[config.mk]
export PLATFORM = asap7
export DESIGN_NAME = ps2_key_decoder
export DESIGN_NICKNAME = d
export VERILOG_FILES = /design/src/rtl/ps2_pkg.sv /design/src/rtl/ps2_ascii_lut.sv /design/src/rtl/ps2_key_decoder.sv
export SDC_FILE = /design/constraint.sdc
export NUM_CORES = 1
export LEC_CHECK = 0
export ABC_AREA = 1
export BUFFER_PORTS_ARGS = -buffer_cell BUFx4_ASAP7_75t_R
export CAP_MARGIN = 20
export CORE_ASPECT_RATIO = 0.6
export CORE_MARGIN = 0.75
export CORE_UTILIZATION = 64
export CORNER = BC
export DETAILED_ROUTE_END_ITERATION = 8
export GPL_ROUTABILITY_DRIVEN = 1
export GPL_TIMING_DRIVEN = 1
export PLACE_DENSITY = 0.87
export RECOVER_POWER = 50
export SYNTH_ARGS = -nofsm -noshare
export SYNTH_HDL_FRONTEND = slang
export SYNTH_SLANG_ARGS = --single-unit
[constraint.sdc]
# times in ps, capacitances in fF
create_clock -name clk -period 940 [get_ports clk]
set_clock_uncertainty 15 [all_clocks]
set_input_delay 94 -clock clk [delete_from_list [all_inputs] [get_ports clk]]
set_output_delay 94 -clock clk [all_outputs]
set_load 5 [all_outputs]
[src/rtl/ps2_pkg.sv]
`default_nettype none
// ============================================================================
//  Package     : ps2_pkg
//  Description : Shared definitions for the PS/2 scan-code decoder: the
//                prefix-sequence state encoding, the special scan-code
//                constants and the length of the Pause-key tail.
//  Revision    : 1.0 - initial release
// ============================================================================
package ps2_pkg;

    // Prefix-sequence states. Each state is followed by a one-cycle POP
    // sub-cycle, tracked separately by the decoder's pop flag.
    typedef enum logic [2:0] {
        ST_IDLE   = 3'd0,
        ST_BRK    = 3'd1,
        ST_EXT    = 3'd2,
        ST_EXTBRK = 3'd3,
        ST_SKIP   = 3'd4
    } seq_state_t;

    localparam logic [7:0] CODE_BREAK  = 8'hF0;
    localparam logic [7:0] CODE_EXT    = 8'hE0;
    localparam logic [7:0] CODE_PAUSE  = 8'hE1;
    localparam logic [7:0] CODE_LSHIFT = 8'h12;
    localparam logic [7:0] CODE_RSHIFT = 8'h59;

    // Bytes discarded after the E1 that opens the Pause sequence.
    localparam logic [2:0] SKIP_LEN    = 3'd7;

    // True for the two (non-extended) Shift scan codes.
    function automatic logic is_shift_code(input logic ext, input logic [7:0] code);
        return !ext && ((code == CODE_LSHIFT) || (code == CODE_RSHIFT));
    endfunction

endpackage
`default_nettype wire

[src/rtl/ps2_ascii_lut.sv]
`default_nettype none
// ============================================================================
//  Module      : ps2_ascii_lut
//  Description : Combinational scan-code-set-2 to ASCII table covering
//                letters, digits and space. Extended codes and anything not
//                in the table map to 00h.
//  Ports       : ext   - code carried an E0 prefix
//                code  - scan code
//                upper - select upper-case letters
//                ascii - resulting ASCII byte (00h when unmapped)
//  Revision    : 1.0 - initial release
// ============================================================================
module ps2_ascii_lut (
    input  logic       ext,
    input  logic [7:0] code,
    input  logic       upper,
    output logic [7:0] ascii
);

    logic [7:0] lower;

    always_comb begin
        lower = 8'h00;
        case (code)
            8'h1C: lower = 8'h61; // a
            8'h32: lower = 8'h62; // b
            8'h21: lower = 8'h63; // c
            8'h23: lower = 8'h64; // d
            8'h24: lower = 8'h65; // e
            8'h2B: lower = 8'h66; // f
            8'h34: lower = 8'h67; // g
            8'h33: lower = 8'h68; // h
            8'h43: lower = 8'h69; // i
            8'h3B: lower = 8'h6A; // j
            8'h42: lower = 8'h6B; // k
            8'h4B: lower = 8'h6C; // l
            8'h3A: lower = 8'h6D; // m
            8'h31: lower = 8'h6E; // n
            8'h44: lower = 8'h6F; // o
            8'h4D: lower = 8'h70; // p
            8'h15: lower = 8'h71; // q
            8'h2D: lower = 8'h72; // r
            8'h1B: lower = 8'h73; // s
            8'h2C: lower = 8'h74; // t
            8'h3C: lower = 8'h75; // u
            8'h2A: lower = 8'h76; // v
            8'h1D: lower = 8'h77; // w
            8'h22: lower = 8'h78; // x
            8'h35: lower = 8'h79; // y
            8'h1A: lower = 8'h7A; // z
            8'h45: lower = 8'h30; // 0
            8'h16: lower = 8'h31; // 1
            8'h1E: lower = 8'h32; // 2
            8'h26: lower = 8'h33; // 3
            8'h25: lower = 8'h34; // 4
            8'h2E: lower = 8'h35; // 5
            8'h36: lower = 8'h36; // 6
            8'h3D: lower = 8'h37; // 7
            8'h3E: lower = 8'h38; // 8
            8'h46: lower = 8'h39; // 9
            8'h29: lower = 8'h20; // space
            default: lower = 8'h00;
        endcase

        // Shift only changes letters; digits and space are unaffected.
        if (ext) begin
            ascii = 8'h00;
        end else if (upper && (lower >= 8'h61) && (lower <= 8'h7A)) begin
            ascii = lower - 8'h20;
        end else begin
            ascii = lower;
        end
    end

endmodule
`default_nettype wire

[src/rtl/ps2_key_decoder.sv]
`default_nettype none
// ============================================================================
//  Module      : ps2_key_decoder
//  Description : Pops bytes from a PS/2 keyboard FIFO, tracks the E0/F0/E1
//                prefix sequences and emits one registered make/break event
//                per complete scan code. Tracks Shift, the currently held
//                key (optionally filtering typematic repeats), counts
//                accepted presses and latches FIFO overflow.
//  Ports       : clk, rst        - clock, synchronous active-high reset
//                kb_data         - FIFO head byte
//                kb_ready        - FIFO non-empty
//                kb_overflow     - FIFO overflow indication
//                kb_nextdata_n   - active-low FIFO pop (one cycle)
//                key_valid       - one-cycle event strobe
//                key_make        - 1 press / 0 release
//                key_ext         - event had an E0 prefix
//                key_code        - scan code of last event
//                key_ascii       - ASCII of key_code (00h if unmapped)
//                key_held        - a non-modifier key is held
//                press_cnt       - accepted make events (wrapping)
//                err_ovf         - sticky overflow flag
//  Revision    : 1.0 - initial release
// ============================================================================
module ps2_key_decoder
    import ps2_pkg::*;
#(
    parameter int CNT_W         = 8,
    parameter int REPEAT_FILTER = 1,
    parameter int SHIFT_EN      = 1
) (
    input  logic             clk,
    input  logic             rst,
    input  logic [7:0]       kb_data,
    input  logic             kb_ready,
    input  logic             kb_overflow,
    output logic             kb_nextdata_n,
    output logic             key_valid,
    output logic             key_make,
    output logic             key_ext,
    output logic [7:0]       key_code,
    output logic [7:0]       key_ascii,
    output logic             key_held,
    output logic [CNT_W-1:0] press_cnt,
    output logic             err_ovf
);

    // ------------------------------------------------------------------
    // State
    // ------------------------------------------------------------------
    seq_state_t       state, state_n;
    logic             pop, pop_n;
    logic [2:0]       skip_cnt, skip_cnt_n;
    logic [8:0]       held_key, held_key_n;       // {ext, code}
    logic             held_flag, held_flag_n;
    logic             shift_l, shift_l_n;
    logic             shift_r, shift_r_n;
    logic             valid_n;
    logic             make_n;
    logic             ext_n;
    logic [7:0]       code_n;
    logic [CNT_W-1:0] cnt_n;

    logic             capture;
    logic             term;        // captured byte completes a scan code
    logic             term_make;
    logic             term_ext;
    logic             upper;

    // A byte is taken only outside the POP sub-cycle, so throughput is at
    // most one byte every two cycles and kb_ready is ignored during POP.
    assign capture = kb_ready && kb_nextdata_n && !pop;

    // ------------------------------------------------------------------
    // Next-state / event logic
    // ------------------------------------------------------------------
    always_comb begin
        state_n     = state;
        pop_n       = capture;
        skip_cnt_n  = skip_cnt;
        held_key_n  = held_key;
        held_flag_n = held_flag;
        shift_l_n   = shift_l;
        shift_r_n   = shift_r;
        valid_n     = 1'b0;
        make_n      = key_make;
        ext_n       = key_ext;
        code_n      = key_code;
        cnt_n       = press_cnt;
        term        = 1'b0;
        term_make   = 1'b0;
        term_ext    = 1'b0;

        if (capture) begin
            case (state)
                ST_IDLE: begin
                    if (kb_data == CODE_BREAK) begin
                        state_n = ST_BRK;
                    end else if (kb_data == CODE_EXT) begin
                        state_n = ST_EXT;
                    end else if (kb_data == CODE_PAUSE) begin
                        state_n    = ST_SKIP;
                        skip_cnt_n = 3'd0;
                    end else begin
                        term      = 1'b1;
                        term_make = 1'b1;
                    end
                end
                ST_EXT: begin
                    if (kb_data == CODE_BREAK) begin
                        state_n = ST_EXTBRK;
                    end else if ((kb_data == CODE_EXT) || (kb_data == CODE_PAUSE)) begin
                        state_n = ST_EXT;    // redundant prefix, discard
                    end else begin
                        state_n   = ST_IDLE;
                        term      = 1'b1;
                        term_make = 1'b1;
                        term_ext  = 1'b1;
                    end
                end
                ST_BRK, ST_EXTBRK: begin
                    if (kb_data == CODE_BREAK) begin
                        state_n = state;
                    end else if (kb_data == CODE_EXT) begin
                        state_n = ST_EXTBRK;
                    end else if (kb_data == CODE_PAUSE) begin
                        state_n    = ST_SKIP;
                        skip_cnt_n = 3'd0;
                    end else begin
                        state_n  = ST_IDLE;
                        term     = 1'b1;
                        term_ext = (state == ST_EXTBRK);
                    end
                end
                ST_SKIP: begin
                    if (skip_cnt == (SKIP_LEN - 3'd1)) begin
                        state_n    = ST_IDLE;
                        skip_cnt_n = 3'd0;
                    end else begin
                        skip_cnt_n = skip_cnt + 3'd1;
                    end
                end
                default: begin
                    state_n    = ST_IDLE;
                    skip_cnt_n = 3'd0;
                end
            endcase
        end

        if (term) begin
            if (is_shift_code(term_ext, kb_data)) begin
                // Modifiers always report, but never touch held/count.
                if (kb_data == CODE_LSHIFT) shift_l_n = term_make;
                else                        shift_r_n = term_make;
                valid_n = 1'b1;
            end else if (term_make) begin
                if ((REPEAT_FILTER != 0) && held_flag && (held_key == {term_ext, kb_data})) begin
                    valid_n = 1'b0;   // typematic repeat of the held key
                end else begin
                    valid_n     = 1'b1;
                    held_key_n  = {term_ext, kb_data};
                    held_flag_n = 1'b1;
                    cnt_n       = press_cnt + CNT_W'(1);
                end
            end else begin
                valid_n = 1'b1;
                if (held_flag && (held_key == {term_ext, kb_data})) begin
                    held_flag_n = 1'b0;
                end
            end

            if (valid_n) begin
                make_n = term_make;
                ext_n  = term_ext;
                code_n = kb_data;
            end
        end
    end

    // ------------------------------------------------------------------
    // Registers
    // ------------------------------------------------------------------
    always_ff @(posedge clk) begin
        if (rst) begin
            state         <= ST_IDLE;
            pop           <= 1'b0;
            kb_nextdata_n <= 1'b1;
            skip_cnt      <= 3'd0;
            held_key      <= 9'd0;
            held_flag     <= 1'b0;
            shift_l       <= 1'b0;
            shift_r       <= 1'b0;
            key_valid     <= 1'b0;
            key_make      <= 1'b0;
            key_ext       <= 1'b0;
            key_code      <= 8'h00;
            press_cnt     <= '0;
            err_ovf       <= 1'b0;
        end else begin
            state         <= state_n;
            pop           <= pop_n;
            kb_nextdata_n <= !pop_n;
            skip_cnt      <= skip_cnt_n;
            held_key      <= held_key_n;
            held_flag     <= held_flag_n;
            shift_l       <= shift_l_n;
            shift_r       <= shift_r_n;
            key_valid     <= valid_n;
            key_make      <= make_n;
            key_ext       <= ext_n;
            key_code      <= code_n;
            press_cnt     <= cnt_n;
            if (kb_overflow) err_ovf <= 1'b1;
        end
    end

    assign key_held = held_flag;
    assign upper    = (SHIFT_EN != 0) && (shift_l || shift_r);

    ps2_ascii_lut u_ascii_lut (
        .ext   (key_ext),
        .code  (key_code),
        .upper (upper),
        .ascii (key_ascii)
    );

endmodule
`default_nettype wire
[asap7_excerpts/config.mk]
# Excerpt of asap7/config.mk
# A value set with ?= is a default, which the design's own settings replace.
export DONT_USE_CELLS          = *x1p*_ASAP7* *xp*_ASAP7*
export DONT_USE_CELLS          += SDF* ICG*
export MIN_ROUTING_LAYER       ?= M2
export MIN_CLK_ROUTING_LAYER   ?= M4
export MAX_ROUTING_LAYER       ?= M7
[asap7_excerpts/tech.lef]
# Excerpt of asap7/lef/asap7_tech_1x_201209.lef
LAYER M2
  TYPE ROUTING ;
  DIRECTION HORIZONTAL ;
  WIDTH 0.018 ;
  PITCH 0.045 0.036 ;
END M2
LAYER M3
  TYPE ROUTING ;
  DIRECTION VERTICAL ;
  PITCH 0.036 ;
  WIDTH 0.018 ;
END M3
LAYER M4
  TYPE ROUTING ;
  DIRECTION HORIZONTAL ;
  PITCH 0.048 ;
  WIDTH 0.024 ;
END M4
LAYER M5
  TYPE ROUTING ;
  DIRECTION VERTICAL ;
  PITCH 0.048 ;
  WIDTH 0.024 ;
END M5
LAYER M6
  TYPE ROUTING ;
  DIRECTION HORIZONTAL ;
  PITCH 0.064 ;
  WIDTH 0.032 ;
END M6
LAYER M7
  TYPE ROUTING ;
  DIRECTION VERTICAL ;
  PITCH 0.064 ;
  WIDTH 0.032 ;
  TYPE ROUTING ;
  DIRECTION VERTICAL ;
END M7
# Excerpt of asap7/lef/asap7sc7p5t_28_R_1x_220121a.lef
SITE asap7sc7p5t
  CLASS CORE ;
  SIZE 0.054 BY 0.270 ;
END asap7sc7p5t
[asap7_excerpts/setRC.tcl]
# Excerpt of asap7/setRC.tcl
# Resistance in kohm and capacitance in fF, per um of wire. Final timing uses extracted values instead.
set_layer_rc -layer M2 -resistance 4.62311E-02 -capacitance 1.84542E-01
set_layer_rc -layer M3 -resistance 3.63251E-02 -capacitance 1.53955E-01
set_layer_rc -layer M4 -resistance 2.03083E-02 -capacitance 1.89434E-01
set_layer_rc -layer M5 -resistance 1.93005E-02 -capacitance 1.71593E-01
set_layer_rc -layer M6 -resistance 1.18619E-02 -capacitance 1.76146E-01
set_layer_rc -layer M7 -resistance 1.25311E-02 -capacitance 1.47030E-01
set_wire_rc -signal -resistance 3.23151E-02 -capacitance 1.73323E-01
set_wire_rc -clock -resistance 5.13971E-02 -capacitance 1.44549E-01
[asap7_excerpts/cells.lib]
/* An excerpt, not the whole library; the values are those that the flow read. Cells: for some kinds
   of gate, the type with the most instances after synthesis of the first run. It also covers part
   of the worst setup path after synthesis of the first run. Delay tables are given for some arcs of
   that path, cut to the rows and columns near its slews and loads. Of an arc's conditions, only
   those that set its delay on the path are kept. All files have the units and conditions of the
   first. Everything else is left out. */
/* asap7/lib/NLDM/asap7sc7p5t_AO_RVT_FF_nldm_211120.lib.gz */
library (asap7sc7p5t_AO_RVT_FF_nldm_211120) {
  delay_model : table_lookup;
  capacitive_load_unit (1,ff);
  leakage_power_unit : "1pW";
  time_unit : "1ps";
  voltage_unit : "1V";
  input_threshold_pct_fall : 50;
  input_threshold_pct_rise : 50;
  nom_temperature : 0;
  nom_voltage : 0.77;
  output_threshold_pct_fall : 50;
  output_threshold_pct_rise : 50;
  slew_lower_threshold_pct_fall : 10;
  slew_lower_threshold_pct_rise : 10;
  slew_upper_threshold_pct_fall : 90;
  slew_upper_threshold_pct_rise : 90;
  operating_conditions (PVT_0P77V_0C) {
    process : 1;
    temperature : 0;
    voltage : 0.77;
  }
  lu_table_template (delay_template_7x7_x1) {
    variable_1 : input_net_transition;
    variable_2 : total_output_net_capacitance;
  }
  cell (AOI21x1_ASAP7_75t_R) {
    area : 0.11664;
    pin (Y) {
      direction : output;
      function : "(!A1 * !B) + (!A2 * !B)";
      timing () {
        related_pin : "A2";
        timing_sense : negative_unate;
        timing_type : combinational;
        cell_rise (delay_template_7x7_x1) {
          index_1 ("10, 20, 40");
          index_2 ("2.88, 5.76, 11.52");
          values ( \
            "14.3608, 21.6687, 36.3202", \
            "16.7629, 24.143, 38.7732", \
            "20.4805, 28.7235, 43.594" \
          );
        }
      }
    }
    pin (A1) {
      direction : input;
      capacitance : 1.23979;
      rise_capacitance : 1.22328;
      fall_capacitance : 1.23979;
    }
    pin (A2) {
      direction : input;
      capacitance : 1.08977;
      rise_capacitance : 1.08884;
      fall_capacitance : 1.08977;
    }
    pin (B) {
      direction : input;
      capacitance : 1.24162;
      rise_capacitance : 1.24162;
      fall_capacitance : 1.23913;
    }
  }
}
/* asap7/lib/NLDM/asap7sc7p5t_INVBUF_RVT_FF_nldm_220122.lib.gz */
library (asap7sc7p5t_INVBUF_RVT_FF_nldm_211120) {
  lu_table_template (delay_template_7x7_x1) {
    variable_1 : input_net_transition;
    variable_2 : total_output_net_capacitance;
  }
  cell (BUFx4f_ASAP7_75t_R) {
    area : 0.11664;
    pin (Y) {
      direction : output;
      function : "A";
      timing () {
        related_pin : "A";
        timing_sense : positive_unate;
        timing_type : combinational;
        cell_fall (delay_template_7x7_x1) {
          index_1 ("5, 10, 20");
          index_2 ("2.88, 5.76, 11.52");
          values ( \
            "12.8191, 15.0062, 18.7808", \
            "14.5053, 16.6978, 20.4654", \
            "17.5658, 19.7144, 23.497" \
          );
        }
      }
    }
    pin (A) {
      direction : input;
      capacitance : 1.08995;
      rise_capacitance : 1.08995;
      fall_capacitance : 1.08939;
    }
  }
  cell (INVx1_ASAP7_75t_R) {
    area : 0.04374;
    leakage_power () {
      value : 32.6162;
    }
    pin (Y) {
      direction : output;
      function : "!A";
    }
    pin (A) {
      direction : input;
      capacitance : 0.683716;
      rise_capacitance : 0.683678;
      fall_capacitance : 0.683716;
    }
  }
}
/* asap7/lib/NLDM/asap7sc7p5t_OA_RVT_FF_nldm_211120.lib.gz */
library (asap7sc7p5t_OA_RVT_FF_nldm_211120) {
  lu_table_template (delay_template_7x7_x1) {
    variable_1 : input_net_transition;
    variable_2 : total_output_net_capacitance;
  }
  cell (OAI21x1_ASAP7_75t_R) {
    area : 0.11664;
    pin (Y) {
      direction : output;
      function : "(!A1 * !A2) + (!B)";
      timing () {
        related_pin : "B";
        timing_sense : negative_unate;
        timing_type : combinational;
        when : "(!A1 * A2)";
        cell_fall (delay_template_7x7_x1) {
          index_1 ("5, 10, 20");
          index_2 ("1.44, 2.88");
          values ( \
            "7.94793, 10.8912", \
            "9.36725, 12.2977", \
            "11.7389, 15.2334" \
          );
        }
      }
    }
    pin (A1) {
      direction : input;
      capacitance : 1.23921;
      rise_capacitance : 1.23921;
      fall_capacitance : 1.22492;
    }
    pin (A2) {
      direction : input;
      capacitance : 1.07892;
      rise_capacitance : 1.07761;
      fall_capacitance : 1.07892;
    }
    pin (B) {
      direction : input;
      capacitance : 1.37889;
      rise_capacitance : 1.37827;
      fall_capacitance : 1.37889;
    }
  }
}
/* asap7/lib/NLDM/asap7sc7p5t_SIMPLE_RVT_FF_nldm_211120.lib.gz */
library (asap7sc7p5t_SIMPLE_RVT_FF_nldm_250407) {
  lu_table_template (delay_template_7x7) {
    variable_1 : input_net_transition;
    variable_2 : total_output_net_capacitance;
  }
  cell (AND3x1_ASAP7_75t_R) {
    area : 0.08748;
    pin (Y) {
      direction : output;
      function : "(A * B * C)";
      timing () {
        related_pin : "B";
        timing_sense : positive_unate;
        timing_type : combinational;
        cell_rise (delay_template_7x7) {
          index_1 ("5, 10, 20");
          index_2 ("0.72, 1.44, 2.88, 5.76");
          values ( \
            "16.7725, 19.377, 23.8259, 31.8249", \
            "17.7186, 20.3156, 24.7689, 32.771", \
            "19.5793, 22.1907, 26.653, 34.652" \
          );
        }
      }
    }
    pin (A) {
      direction : input;
      capacitance : 0.653322;
      rise_capacitance : 0.652422;
      fall_capacitance : 0.653322;
    }
    pin (B) {
      direction : input;
      capacitance : 0.612447;
      rise_capacitance : 0.612447;
      fall_capacitance : 0.601276;
    }
    pin (C) {
      direction : input;
      capacitance : 0.645417;
      rise_capacitance : 0.645417;
      fall_capacitance : 0.633478;
    }
  }
  cell (NAND2x1_ASAP7_75t_R) {
    area : 0.08748;
    cell_leakage_power : 73.0228;
    leakage_power () {
      value : 73.0228;
    }
    pin (Y) {
      direction : output;
      function : "(!A) + (!B)";
      timing () {
        related_pin : "A";
        timing_sense : negative_unate;
        timing_type : combinational;
        cell_rise (delay_template_7x7) {
          index_1 ("10, 20");
          index_2 ("0.72, 1.44, 2.88");
          values ( \
            "9.39398, 11.4082, 15.3268", \
            "12.2943, 14.6909, 18.764" \
          );
        }
      }
      timing () {
        related_pin : "B";
        timing_sense : negative_unate;
        timing_type : combinational;
        cell_rise (delay_template_7x7) {
          index_1 ("10, 20, 40");
          index_2 ("0.72, 1.44, 2.88, 5.76");
          values ( \
            "7.80387, 9.91639, 13.8902, 21.6295", \
            "10.0462, 12.84, 17.2648, 25.0184", \
            "13.3297, 16.99, 22.7989, 31.8865" \
          );
        }
      }
    }
    pin (A) {
      direction : input;
      capacitance : 1.07898;
      rise_capacitance : 1.07898;
      fall_capacitance : 1.04531;
    }
    pin (B) {
      direction : input;
      capacitance : 1.08055;
      rise_capacitance : 1.07894;
      fall_capacitance : 1.08055;
    }
  }
  cell (NOR2x1_ASAP7_75t_R) {
    area : 0.08748;
    cell_leakage_power : 45.8729;
    leakage_power () {
      value : 45.8729;
    }
    pin (Y) {
      direction : output;
      function : "(!A * !B)";
      timing () {
        related_pin : "B";
        timing_sense : negative_unate;
        timing_type : combinational;
        cell_fall (delay_template_7x7) {
          index_1 ("10, 20, 40");
          index_2 ("0.72, 1.44, 2.88");
          values ( \
            "7.09374, 9.07232, 12.5792", \
            "8.81029, 11.4265, 15.6103", \
            "11.1162, 14.5169, 20.0074" \
          );
        }
      }
    }
    pin (A) {
      direction : input;
      capacitance : 1.08944;
      rise_capacitance : 1.05275;
      fall_capacitance : 1.08944;
    }
    pin (B) {
      direction : input;
      capacitance : 1.10419;
      rise_capacitance : 1.10419;
      fall_capacitance : 1.10223;
    }
  }
}
/* asap7/lib/NLDM/asap7sc7p5t_SEQ_RVT_FF_nldm_220123.lib */
library (asap7sc7p5t_SEQ_RVT_FF_nldm_220123) {
  cell (DFFHQNx1_ASAP7_75t_R) {
    area : 0.2916;
    leakage_power () {
      value : 150.698;
    }
    pin (QN) {
      direction : output;
      function : "IQN";
    }
    pin (CLK) {
      direction : input;
      capacitance : 0.52201;
      rise_capacitance : 0.517449;
      fall_capacitance : 0.52201;
    }
    pin (D) {
      direction : input;
      capacitance : 0.62135;
      rise_capacitance : 0.62135;
      fall_capacitance : 0.619256;
    }
    ff (IQN,IQNN) {
      clocked_on : "CLK";
      next_state : "!D";
    }
  }
}
### Use of the excerpt's cells after synthesis of the first run

Cells by type
* INVx1: count 63, area of all instances 2.756 um^2
* NAND2x1: count 59, area of all instances 5.161 um^2
* DFFHQNx1: count 47, area of all instances 13.705 um^2
* NOR2x1: count 47, area of all instances 4.112 um^2
* AOI21x1: count 28, area of all instances 3.266 um^2
* AND3x1: count 24, area of all instances 2.100 um^2
* OAI21x1: count 22, area of all instances 2.566 um^2
* BUFx4f: count 2, area of all instances 0.233 um^2
* types not in the excerpt (28): count 138, area of all instances 15.688 um^2
* total: count 430, area of all instances 49.587 um^2

### Slew, load and delay along the worst setup path after synthesis of the first run

OpenSTA, ideal clock, no wires.

* path kind: in2reg
* arrival at the input port: 94.0 ps

Arc by arc
* BUFx4f: arc A to Y, transitions fall to fall, slew at the input 0.0 ps, fanout 6, load capacitance 7.06 fF, cell delay 14.2 ps
* NOR2x1: arc A to Y, transitions fall to rise, slew at the input 12.1 ps, fanout 2, load capacitance 1.66 fF, cell delay 11.0 ps
* AND2x2: arc B to Y, transitions rise to rise, slew at the input 13.6 ps, fanout 4, load capacitance 2.92 fF, cell delay 19.5 ps
* OAI21x1: arc B to Y, transitions rise to fall, slew at the input 12.8 ps, fanout 2, load capacitance 1.60 fF, cell delay 10.4 ps
* NAND2x1: arc B to Y, transitions fall to rise, slew at the input 13.1 ps, fanout 4, load capacitance 4.27 fF, cell delay 18.7 ps
* NOR2x1: arc B to Y, transitions rise to fall, slew at the input 30.7 ps, fanout 3, load capacitance 2.35 fF, cell delay 16.2 ps
* NAND2x1: arc B to Y, transitions fall to rise, slew at the input 22.6 ps, fanout 1, load capacitance 1.09 fF, cell delay 12.0 ps
* AOI21x1: arc A2 to Y, transitions rise to fall, slew at the input 14.8 ps, fanout 3, load capacitance 2.85 fF, cell delay 12.3 ps
* AOI21x1: arc A2 to Y, transitions fall to rise, slew at the input 19.2 ps, fanout 4, load capacitance 4.62 fF, cell delay 21.0 ps
* BUFx6f: arc A to Y, transitions rise to rise, slew at the input 32.7 ps, fanout 10, load capacitance 11.78 fF, cell delay 22.3 ps
* NOR2x1: arc B to Y, transitions rise to fall, slew at the input 15.8 ps, fanout 1, load capacitance 1.09 fF, cell delay 9.3 ps
* NOR2x1: arc A to Y, transitions fall to rise, slew at the input 16.6 ps, fanout 3, load capacitance 3.25 fF, cell delay 16.3 ps
* BUFx4f: arc A to Y, transitions rise to rise, slew at the input 24.4 ps, fanout 10, load capacitance 8.39 fF, cell delay 21.5 ps
* AND3x1: arc B to Y, transitions rise to rise, slew at the input 16.0 ps, fanout 2, load capacitance 2.46 fF, cell delay 24.6 ps
* OAI21x1: arc B to Y, transitions rise to fall, slew at the input 19.6 ps, fanout 2, load capacitance 1.73 fF, cell delay 12.3 ps
* NAND2x1: arc A to Y, transitions fall to rise, slew at the input 15.2 ps, fanout 1, load capacitance 1.24 fF, cell delay 12.5 ps
* OAI21x1: arc A1 to Y, transitions rise to fall, slew at the input 14.3 ps, fanout 1, load capacitance 1.08 fF, cell delay 7.9 ps
* NAND2x1: arc B to Y, transitions fall to rise, slew at the input 12.8 ps, fanout 1, load capacitance 0.62 fF, cell delay 8.1 ps

* arrival time: 364.1 ps
* required time: 909.6 ps
* path slack: 545.6 ps

==> flow_metrics.tcl, run 1 <==
set metrics [dict create \
    outcome "finished, final reports clean" \
    nets 476 \
    rows 25 \
    syn_inst 430 \
    register_area_um2 13.7 \
    endpoint_kind "flip-flop" \
    synthArstFlopShare 0 \
    max_freq_mhz 2290 \
    p_leak_uw 0.0343 \
    post-cts-setup-buffers 0 \
    clock_path_buffers 2 \
    grt_first_pass_wirelength_mm 1.51 \
    clk_latency_ps 44 \
    gp_congestion 0.627 \
    syn_to_final_growth_pct 9.56 \
    postCtsHoldBufs 0 \
    h-tree-depth 2 \
    p_switching_uw 73.0 \
    setup_viol 0 \
    synth_top_cell_area_share 0.276 \
    path_cells "BUFx4 > NOR2x1 > INVx2 > NOR2x2 > NAND2x1 > INVx2 > NOR2x2 > NAND2x1 > NOR2x2 > NAND2x2 > INVx2 > AOI21x1 > NAND2x1 > NAND3x1 > INVx4 > NAND2x1 > NOR2x1 > NOR2x1 > AOI21x1 > OAI21x1 > NAND2x1" \
    numPortBuffers 40 \
    worstPathArrival_ps 466 \
    cp_max_fo 13 \
    rsz0062_at_grt "false" \
    diodes 0 \
    yosys-top-cells-count "63 x INVx1, 59 x NAND2x1, 47 x DFFHQNx1, 47 x NOR2x1, 28 x AOI21x1" \
    drt_iter0_markers 98 \
    ys_warn_count 1 \
    cts_made_buffers 5 \
    maxCapViolCount 0 \
    syn-cell-area_um2 49.6 \
    first_global_vias 3200 \
    ir_drop_v 0.00112 \
    clk_pin_slew_ps 21 \
    fp.coreArea_um2 76.5 \
    power.density_nw_per_um2 3640 \
    clock_sinks 47 \
    combPwrFrac 0.345 \
    die-area_um2 107 \
    drc_errors 0 \
    cts_tree "built" \
    grt_max_degree 29 \
    final_layout_size_suffix_gt1_frac 0.271 \
    critPathMaxStageDelay_ps 48 \
    p_sw_frac 0.369 \
    root_buffer "BUFx4" \
    period_minus_slack_ps 437 \
    p_clk_frac 0.221 \
    finalMaxSlewViolations 0 \
    hold_class "flip-flop to flip-flop" \
    critical_path_class "primary input to flip-flop" \
    pin_count 42 \
    ys.flop_type "DFFHQNx1" \
    dp_hpwl_um 763 \
    cp.required_ps 968 \
    fp.dieW_um 12.9 \
    relSlewSlack 0.451 \
    post_drt_via_cell_ratio 7.01 \
    cp-start-kind "primary input" \
    start_util 0.648 \
    globalRoute.totalOverflow 0 \
    p_int_uw 125 \
    seqPwrFrac 0.433 \
    drt-total-wl_um 920 \
    die_h_um 8.32 \
    ys_ff_latch 47 \
    fin_crit_sh 0.465 \
    vias 3609 \
    multi_input_comb_area_um2 31.0 \
    synthTopCellsByArea "DFFHQNx1 28%, NAND2x1 10%, NOR2x1 8.3%" \
    yosysTopAreaCell "DFFHQNx1" \
    synth_nets 442 \
    drt-pass1-iter-count 3 \
    tns_ps 0 \
    cpLargestDelayFamily "simple AND/OR/NAND/NOR gates" \
    p_total_uw 198 \
    cp_slowest_cell "AOI21x1" \
    ys_types 36 \
    crit_top_cell "NAND2x1" \
    ant_nets 0 \
    worst_pin_slew_ps 176 \
    wl_per_cell_um 1.79 \
    cts.repair.resized 0 \
    track_usage 0.112 \
    synth_most_common_cell "INVx1" \
    postSynthAreaPerCell_um2 0.115 \
    crit_buf_inv 5 \
    yosysSeqAreaShare 0.276 \
    n_fill_cell 396 \
    hold_viol 0 \
]
## cell type report
class                      count  share of cell area
clock buffer                   6              0.0115
tie                            1            0.000805
timing repair buffer          40              0.0746
clock inverter                 2             0.00349
sequential                    47               0.252
multi-input combinational    298               0.570
tap                           50              0.0268
inverter                      71              0.0601
## worst reg2reg max path, stage delays in order, from the launching register on
cell      delay, ps
DFFHQNx1         55
INVx1            21
NAND3x1          28
NOR2x1           23
NAND2x1          14
AOI21x1          14
AOI21x1          52
NAND2x1          22
NAND3x1          43
INVx4            27
NAND2x1          24
NOR2x1           16
NOR2x1           11
AOI21x1           9
OAI21x1          12
NAND2x1           7
## power groups by stage
stage / registers [uW] / clock network (uW) / logic, uW
floorplan: 88.2 / 0 / 57.7
global placement: 88.6 / 0 / 67.9
detailed placement: 88.7 / 0 / 68.4
CTS: 85.7 / 43.8 / 68.6
global route: 86.0 / 45.7 / 71.3
finish: 85.7 / 43.7 / 68.3
## cells in the final DEF (no fill, tap or decap), types with 4 or more instances in the layout
| cell type | count |
|---|---|
| OAI21x1 | 22 |
| INVx1 | 63 |
| AND2x2 | 14 |
| NOR3x1 | 5 |
| AO21x1 | 19 |
| NOR2x2 | 9 |
| NOR2x1 | 48 |
| DFFHQNx1 | 47 |
| OA211x2 | 6 |
| AOI21x1 | 28 |
| AND3x1 | 24 |
| NAND3x1 | 4 |
| BUFx4 | 44 |
| OA21x2 | 23 |
| INVx2 | 6 |
| XNOR2x2 | 4 |
| NAND2x2 | 10 |
| NAND2x1 | 61 |
## cell families after synthesis
logic type | after synthesis | share of synthesized area
simple gates | 185 | 0.371
buf+inv | 84 | 0.0944
compound gates | 108 | 0.241
xor+xnor | 5 | 0.0162
flops | 47 | 0.276
other cells | 1 | 0.000882
## routing by layer
| layer | track usage | share of wire | wire length (um) | vias to the layer above |
|---|---|---|---|---|
| M4 | 0.0384 | 0.15 | 141 | 22 |
| M2 | 0.310 | 0.43 | 393 | 1852 |
| M3 | 0.179 | 0.40 | 371 | 287 |
| M6 | 0 | 0 | 0 | 0 |
| M7 | 0 | 0 | 0 | - |
| M1 | - | - | - | 1446 |
| M5 | 0.0165 | 0.015 | 14 | 2 |
## stage by stage
stage	area, um2	hold slack (ps)	std cells	utilization	setup WS, ps
after floorplan	49.6	21.4	430	-	546
after global placement	53.7	22.0	507	0.702	474
after detailed placement	53.7	22.6	507	0.702	467
after CTS	54.5	22.8	515	0.712	520
after global routing	54.3	23.9	515	0.710	485
final	54.3	22.7	515	0.710	503
## path summary, 6_finish.rpt
| check | from | endpoint | slack, ps | cells after the start |
|---|---|---|---|---|
| worst max-delay path | kb_data[2] | flip-flop | 503 | 21 |
| worst min register to register | held_key[1] | held_key[1] | 23 | 1 |
| worst min-delay path | held_key[1] | held_key[1] | 23 | 1 |
| worst max register to register | state[1] | flip-flop | 548 | 15 |
(Power assumes the default switching activity.)
==> run 2: changes to the inputs <==
--- a/config.mk
+++ b/config.mk
@@ -10,12 +10,12 @@
 export CAP_MARGIN = 20
 export CORE_ASPECT_RATIO = 0.6
 export CORE_MARGIN = 0.75
-export CORE_UTILIZATION = 64
+export CORE_UTILIZATION = 60
 export CORNER = BC
 export DETAILED_ROUTE_END_ITERATION = 8
 export GPL_ROUTABILITY_DRIVEN = 1
 export GPL_TIMING_DRIVEN = 1
-export PLACE_DENSITY = 0.87
+export PLACE_DENSITY = 0.83
 export RECOVER_POWER = 50
 export SYNTH_ARGS = -nofsm -noshare
 export SYNTH_HDL_FRONTEND = slang
==> constraint.sdc (replaced) <==
# times in ps, capacitances in fF
create_clock -name clk -period 455 [get_ports clk]
set_clock_uncertainty 15 [all_clocks]
set_input_delay 45.5 -clock clk [delete_from_list [all_inputs] [get_ports clk]]
set_output_delay 45.5 -clock clk [all_outputs]
set_load 5 [all_outputs]
==> run 2 against run 1 <==
Compared with the run above:
- non-clock buffer count up 2
- die area is 5.7% higher
- sequential power is 110% higher
- total power increased by 120%
- sequential cell count unchanged
==> flow_metrics.tcl, run 2 (same netlist as run 1, synthesis figures left out) <==
set metrics [dict create \
    cp.required_ps 472 \
    worst_pin_slew_ps 116 \
    rows 25 \
    wl_per_cell_um 1.77 \
    first_global_vias 3192 \
    maxCapViolCount 0 \
    cp_slowest_cell "DFFHQNx1" \
    drt_iter0_markers 80 \
    fp.coreArea_um2 79.1 \
    tns_ps 0 \
    final_area_um2 55.0 \
    clock_sinks 47 \
    setup_viol 0 \
    p_switching_uw 151 \
    fp.dieW_um 13.2 \
    hold_class "primary input to flip-flop" \
    cts_made_buffers 5 \
    power.density_nw_per_um2 7940 \
    die-area_um2 113 \
    clock_path_buffers 2 \
    rsz0062_at_grt "false" \
    post-cts-setup-buffers 0 \
    r2r_cells 15 \
    p_sw_frac 0.346 \
    root_buffer "BUFx4" \
    grt_first_pass_wirelength_mm 1.51 \
    hold_viol 0 \
    globalRoute.totalOverflow 0 \
    final_layout_size_suffix_gt1_frac 0.278 \
    die_h_um 8.54 \
    start_util 0.627 \
    postPlaceCellArea_um2 53.9 \
    crit_cells 15 \
    dp_hpwl_um 754 \
    crit_buf_inv 2 \
    grt_max_degree 16 \
    cpLargestDelayFamily "simple AND/OR/NAND/NOR gates" \
    drt-pass1-iter-count 3 \
    drc_errors 0 \
    track_usage 0.105 \
    clk_latency_ps 44 \
    postCtsHoldBufs 0 \
    ant_nets 0 \
    layout_commonest_cell "INVx1" \
    p_int_uw 285 \
    clk_pin_slew_ps 21 \
    multi_input_comb_area_um2 31.1 \
    ir_drop_v 0.00201 \
    combPwrFrac 0.323 \
    seqPwrFrac 0.406 \
    vias 3624 \
    cp_max_fo 8 \
    critPathMaxStageDelay_ps 56 \
    crit_top_cell "AOI21x1" \
    critical_path_class "flip-flop to flip-flop" \
    n_fill_cell 406 \
    fin_crit_sh 0.829 \
    worstPathArrival_ps 394 \
    max_freq_mhz 2650 \
    outcome "finished, final reports clean" \
    cts.repair.resized 0 \
    drt-total-wl_um 913 \
    h-tree-depth 2 \
    nets 478 \
    pin_count 42 \
    post_drt_via_cell_ratio 7.01 \
    period_minus_slack_ps 377 \
    cts_tree "built" \
    p_clk_frac 0.271 \
    p_leak_uw 0.0349 \
    cp-start-kind "flip-flop" \
    finalMaxSlewViolations 0 \
    numPortBuffers 40 \
    endpoint_kind "flip-flop" \
    register_area_um2 13.7 \
    gp_congestion 0.663 \
    diodes 0 \
    path_cells "INVx1 > NAND3x1 > NOR2x1 > NAND2x1 > AOI21x1 > AOI21x1 > BUFx3 > NAND2x2 > NAND2x2 > NAND2x1 > AOI21x1 > NAND2x2 > NAND3x1 > AOI21x1 > OAI21x1" \
    syn_to_final_growth_pct 10.8 \
    hold_depth 2 \
    layout_common_cells "63 x INVx1, 60 x NAND2x1, 47 x NOR2x1, 47 x DFFHQNx1, 44 x BUFx4" \
    relSlewSlack 0.637 \
]
## run 2: per-layer routing
layer | global-route usage | vias up | routed length [um]
M5 | 0.0172 | 0 | 12
M4 | 0.0391 | 17 | 126
M1 | - | 1450 | -
M2 | 0.285 | 1911 | 409
M6 | 0 | 0 | 0
M7 | 0 | - | 0
M3 | 0.169 | 246 | 365
## run 2: power groups by stage
stage | Clock (uW) | Combinational, uW | Sequential, uW
after CTS | 119 | 141 | 177
final | 118 | 141 | 177
after global placement | 0 | 140 | 183
after global routing | 123 | 147 | 178
after floorplan | 0 | 119 | 182
after detailed placement | 0 | 141 | 183
## run 2: layout make-up
cell class                      count  share of cell area
Inverter                           71              0.0594
Sequential cell                    47               0.249
Tap cell                           50              0.0265
Timing Repair Buffer               42              0.0767
Multi-Input combinational cell    298               0.566
Tie cell                            1            0.000796
Clock buffer                        7              0.0194
Clock inverter                      1             0.00186
## run 2: path summary, 6_finish.rpt
path                    start          end  slack, ps
setup / recovery     state[1]    flip-flop         78
hold / removal    kb_overflow      err_ovf          5
setup reg to reg     state[1]    flip-flop         78
hold reg to reg   held_key[1]  held_key[1]         23
## run 2: worst reg2reg max path, delay by kind of cell (launching register included)
kind / cells / stage delay [ps]
flip-flops: 1 / 56
buffers and inverters: 2 / 52
AO/OA/AOI/OAI: 5 / 97
AND/OR/NAND/NOR: 8 / 146
## run 2: metrics by stage
stage                      util  hold WS [ps]  setup slack (ps)  total power (uW)  std cells
after floorplan               -          21.4               109               301        430
after global placement    0.681          22.1              56.3               323        509
after detailed placement  0.681          22.8              54.6               324        509
after CTS                 0.696          3.78              82.0               437        517
after global routing      0.695          2.44              60.9               448        517
final                     0.695          4.67              77.9               436        517
==> run 3: changes to the inputs <==
==> constraint.sdc (replaced) <==
# times in ps, capacitances in fF
create_clock -name clk -period 375 [get_ports clk]
set_clock_uncertainty 15 [all_clocks]
set_input_delay 37.5 -clock clk [delete_from_list [all_inputs] [get_ports clk]]
set_output_delay 37.5 -clock clk [all_outputs]
set_load 5 [all_outputs]
==> run 3 against run 2 <==
Compared with the run above:
- utilization grew 1.4 points
- sequential share of layout area shrank 0.50 points
- sequential cell count is the same
- via count grew 4.1%
- largest cell class unchanged
- setup slack lost 52 ps
- clock power grew 12%
- die area is the same
- total power grew 20%
- non-clock buffer count grew 14
- sequential power grew 21%
- final cell count grew 2.5%
- register-to-register slack lost 52 ps
==> flow_metrics.tcl, run 3 (same netlist as run 1, synthesis figures left out) <==
set metrics [dict create \
    wl_m3_um 364 \
    worstPathArrival_ps 368 \
    final_area_um2 56.1 \
    outcome "finished, final reports clean" \
    die_h_um 8.54 \
    first_global_vias 3258 \
    post-route-util 0.709 \
    syn_to_final_growth_pct 13.1 \
    drt-pass1-iter-count 4 \
    rows 25 \
    cp.required_ps 394 \
    root_buffer "BUFx4" \
    period_minus_slack_ps 349 \
    ir_drop_v 0.00265 \
    start_util 0.627 \
    wl_per_cell_um 1.80 \
    finalMaxSlewViolations 0 \
    gp_congestion 0.669 \
    clock_sinks 47 \
    fin_crit_sh 0.931 \
    drt_iter0_markers 98 \
    drt-total-wl_um 955 \
    critical_path_class "flip-flop to flip-flop" \
    highest_layer "M5" \
    cp_max_fo 7 \
    h-tree-depth 2 \
    setup_viol 0 \
    layout_common_cells "63 x INVx1, 59 x NAND2x1, 47 x NOR2x1, 47 x DFFHQNx1, 44 x BUFx4" \
    holdWs_ps 7.40 \
    ant_nets 0 \
    rsz0062_at_grt "false" \
    clock_path_buffers 2 \
    final_layout_size_suffix_gt1_frac 0.300 \
    diodes 0 \
    wl_m4_um 150 \
    drc_errors 0 \
    placed_cells 522 \
    cts_made_buffers 5 \
    relSlewSlack 0.736 \
    maxCapViolCount 0 \
    numPortBuffers 40 \
    endpoint_kind "flip-flop" \
    place_ws_ps -7.47 \
    vias 3773 \
    hold_class "primary input to flip-flop" \
    reg2reg_slack_ps 26 \
    postPlaceCellArea_um2 55.0 \
    dp_hpwl_um 793 \
    critPathMaxStageDelay_ps 38 \
    worst_slack_ps 25.8 \
    grt_max_degree 22 \
    holdPathEnd "held_key[7]" \
    wl_m2_um 427 \
    hold_depth 2 \
    p_leak_uw 0.0361 \
    cp-start-kind "flip-flop" \
    globalRoute.totalOverflow 0 \
    crit_top_cell "NAND2x2" \
    grt_first_pass_wirelength_mm 1.55 \
    cts.repair.resized 0 \
    cp_slowest_cell "DFFHQNx1" \
    r2r_cells 17 \
    fp.dieW_um 13.2 \
    die-area_um2 113 \
    max_freq_mhz 2860 \
    worst_pin_slew_ps 84.6 \
    hold_viol 0 \
    pin_count 42 \
    cts_tree "built" \
    post_drt_via_cell_ratio 7.12 \
    track_usage 0.108 \
    path_cells "INVx1 > AND3x1 > AND2x2 > NAND2x2 > NOR2x2 > NAND2x2 > INVx2 > AOI21x1 > BUFx3 > NOR2x2 > NOR2x2 > NAND2x2 > AOI21x1 > NAND2x2 > NAND3x1 > AOI21x1 > OAI21x1" \
    nets 492 \
    rr_startpoint "kb_nextdata_n" \
    clk_pin_slew_ps 20 \
    power.density_nw_per_um2 9360 \
    holdCritStartpoint "kb_data[7]" \
    fin_cells 530 \
    layout_commonest_cell "INVx1" \
    clk_latency_ps 43 \
    fp.coreArea_um2 79.1 \
]
## run 3: changes by cell type in the layout (fill, tap and decap cells not counted)
cell and delta:
NAND2x1 -1, INVx3 +1, INVx5 -1, NAND2x2 +1, BUFx3 +13, BUFx2 +1
BUFx4f -1
## run 3: per-layer routing
layer / track usage / up-vias
M1: - / 1477
M2: 0.303 / 1987
M3: 0.172 / 292
M4: 0.0339 / 17
M5: 0.0144 / 0
M6: 0 / 0
M7: 0 / -
## run 3: worst max path at each step
stage               cells after the start          start         to
floorplan                              18     kb_data[0]  flip-flop
global placement                       21     kb_data[1]  flip-flop
detailed placement                     21     kb_data[1]  flip-flop
CTS                                    17  kb_nextdata_n  flip-flop
global route                           17  kb_nextdata_n  flip-flop
finish                                 17  kb_nextdata_n  flip-flop
## run 3: stage by stage
step                total power (uW)  setup TNS (ps)
finish                           525               0
global route                     539               0
CTS                              526               0
detailed placement               399           -11.7
global placement                 398               0
floorplan                        366               0
## run 3: repair_timing
action,4_1_cts,5_1_grt
setup buffers,0,0
hold endpoints to repair,1,0
hold buffers,1,0
## run 3: cell type report
cell class                      instances  area [um2]
Fill cell                             412        23.0
Tie cell                                1      0.0437
Timing Repair Buffer                   56        5.42
Sequential cell                        47        13.7
Clock buffer                            6       0.948
Clock inverter                          1      0.0729
Inverter                               71        3.27
Tap cell                               50        1.46
Multi-Input combinational cell        298        31.2
## run 3: critical path, delay by kind of cell, from the launching register on
kind | cells | cell delay (ps)
compound gates | 4 | 73
buf+inv | 3 | 46
flops | 1 | 38
simple gates | 10 | 160
## run 3: power by group
part,internal [uW],switching (uW)
Clock,69.0,63.3
Combinational,68.8,109
Sequential,205,9.65
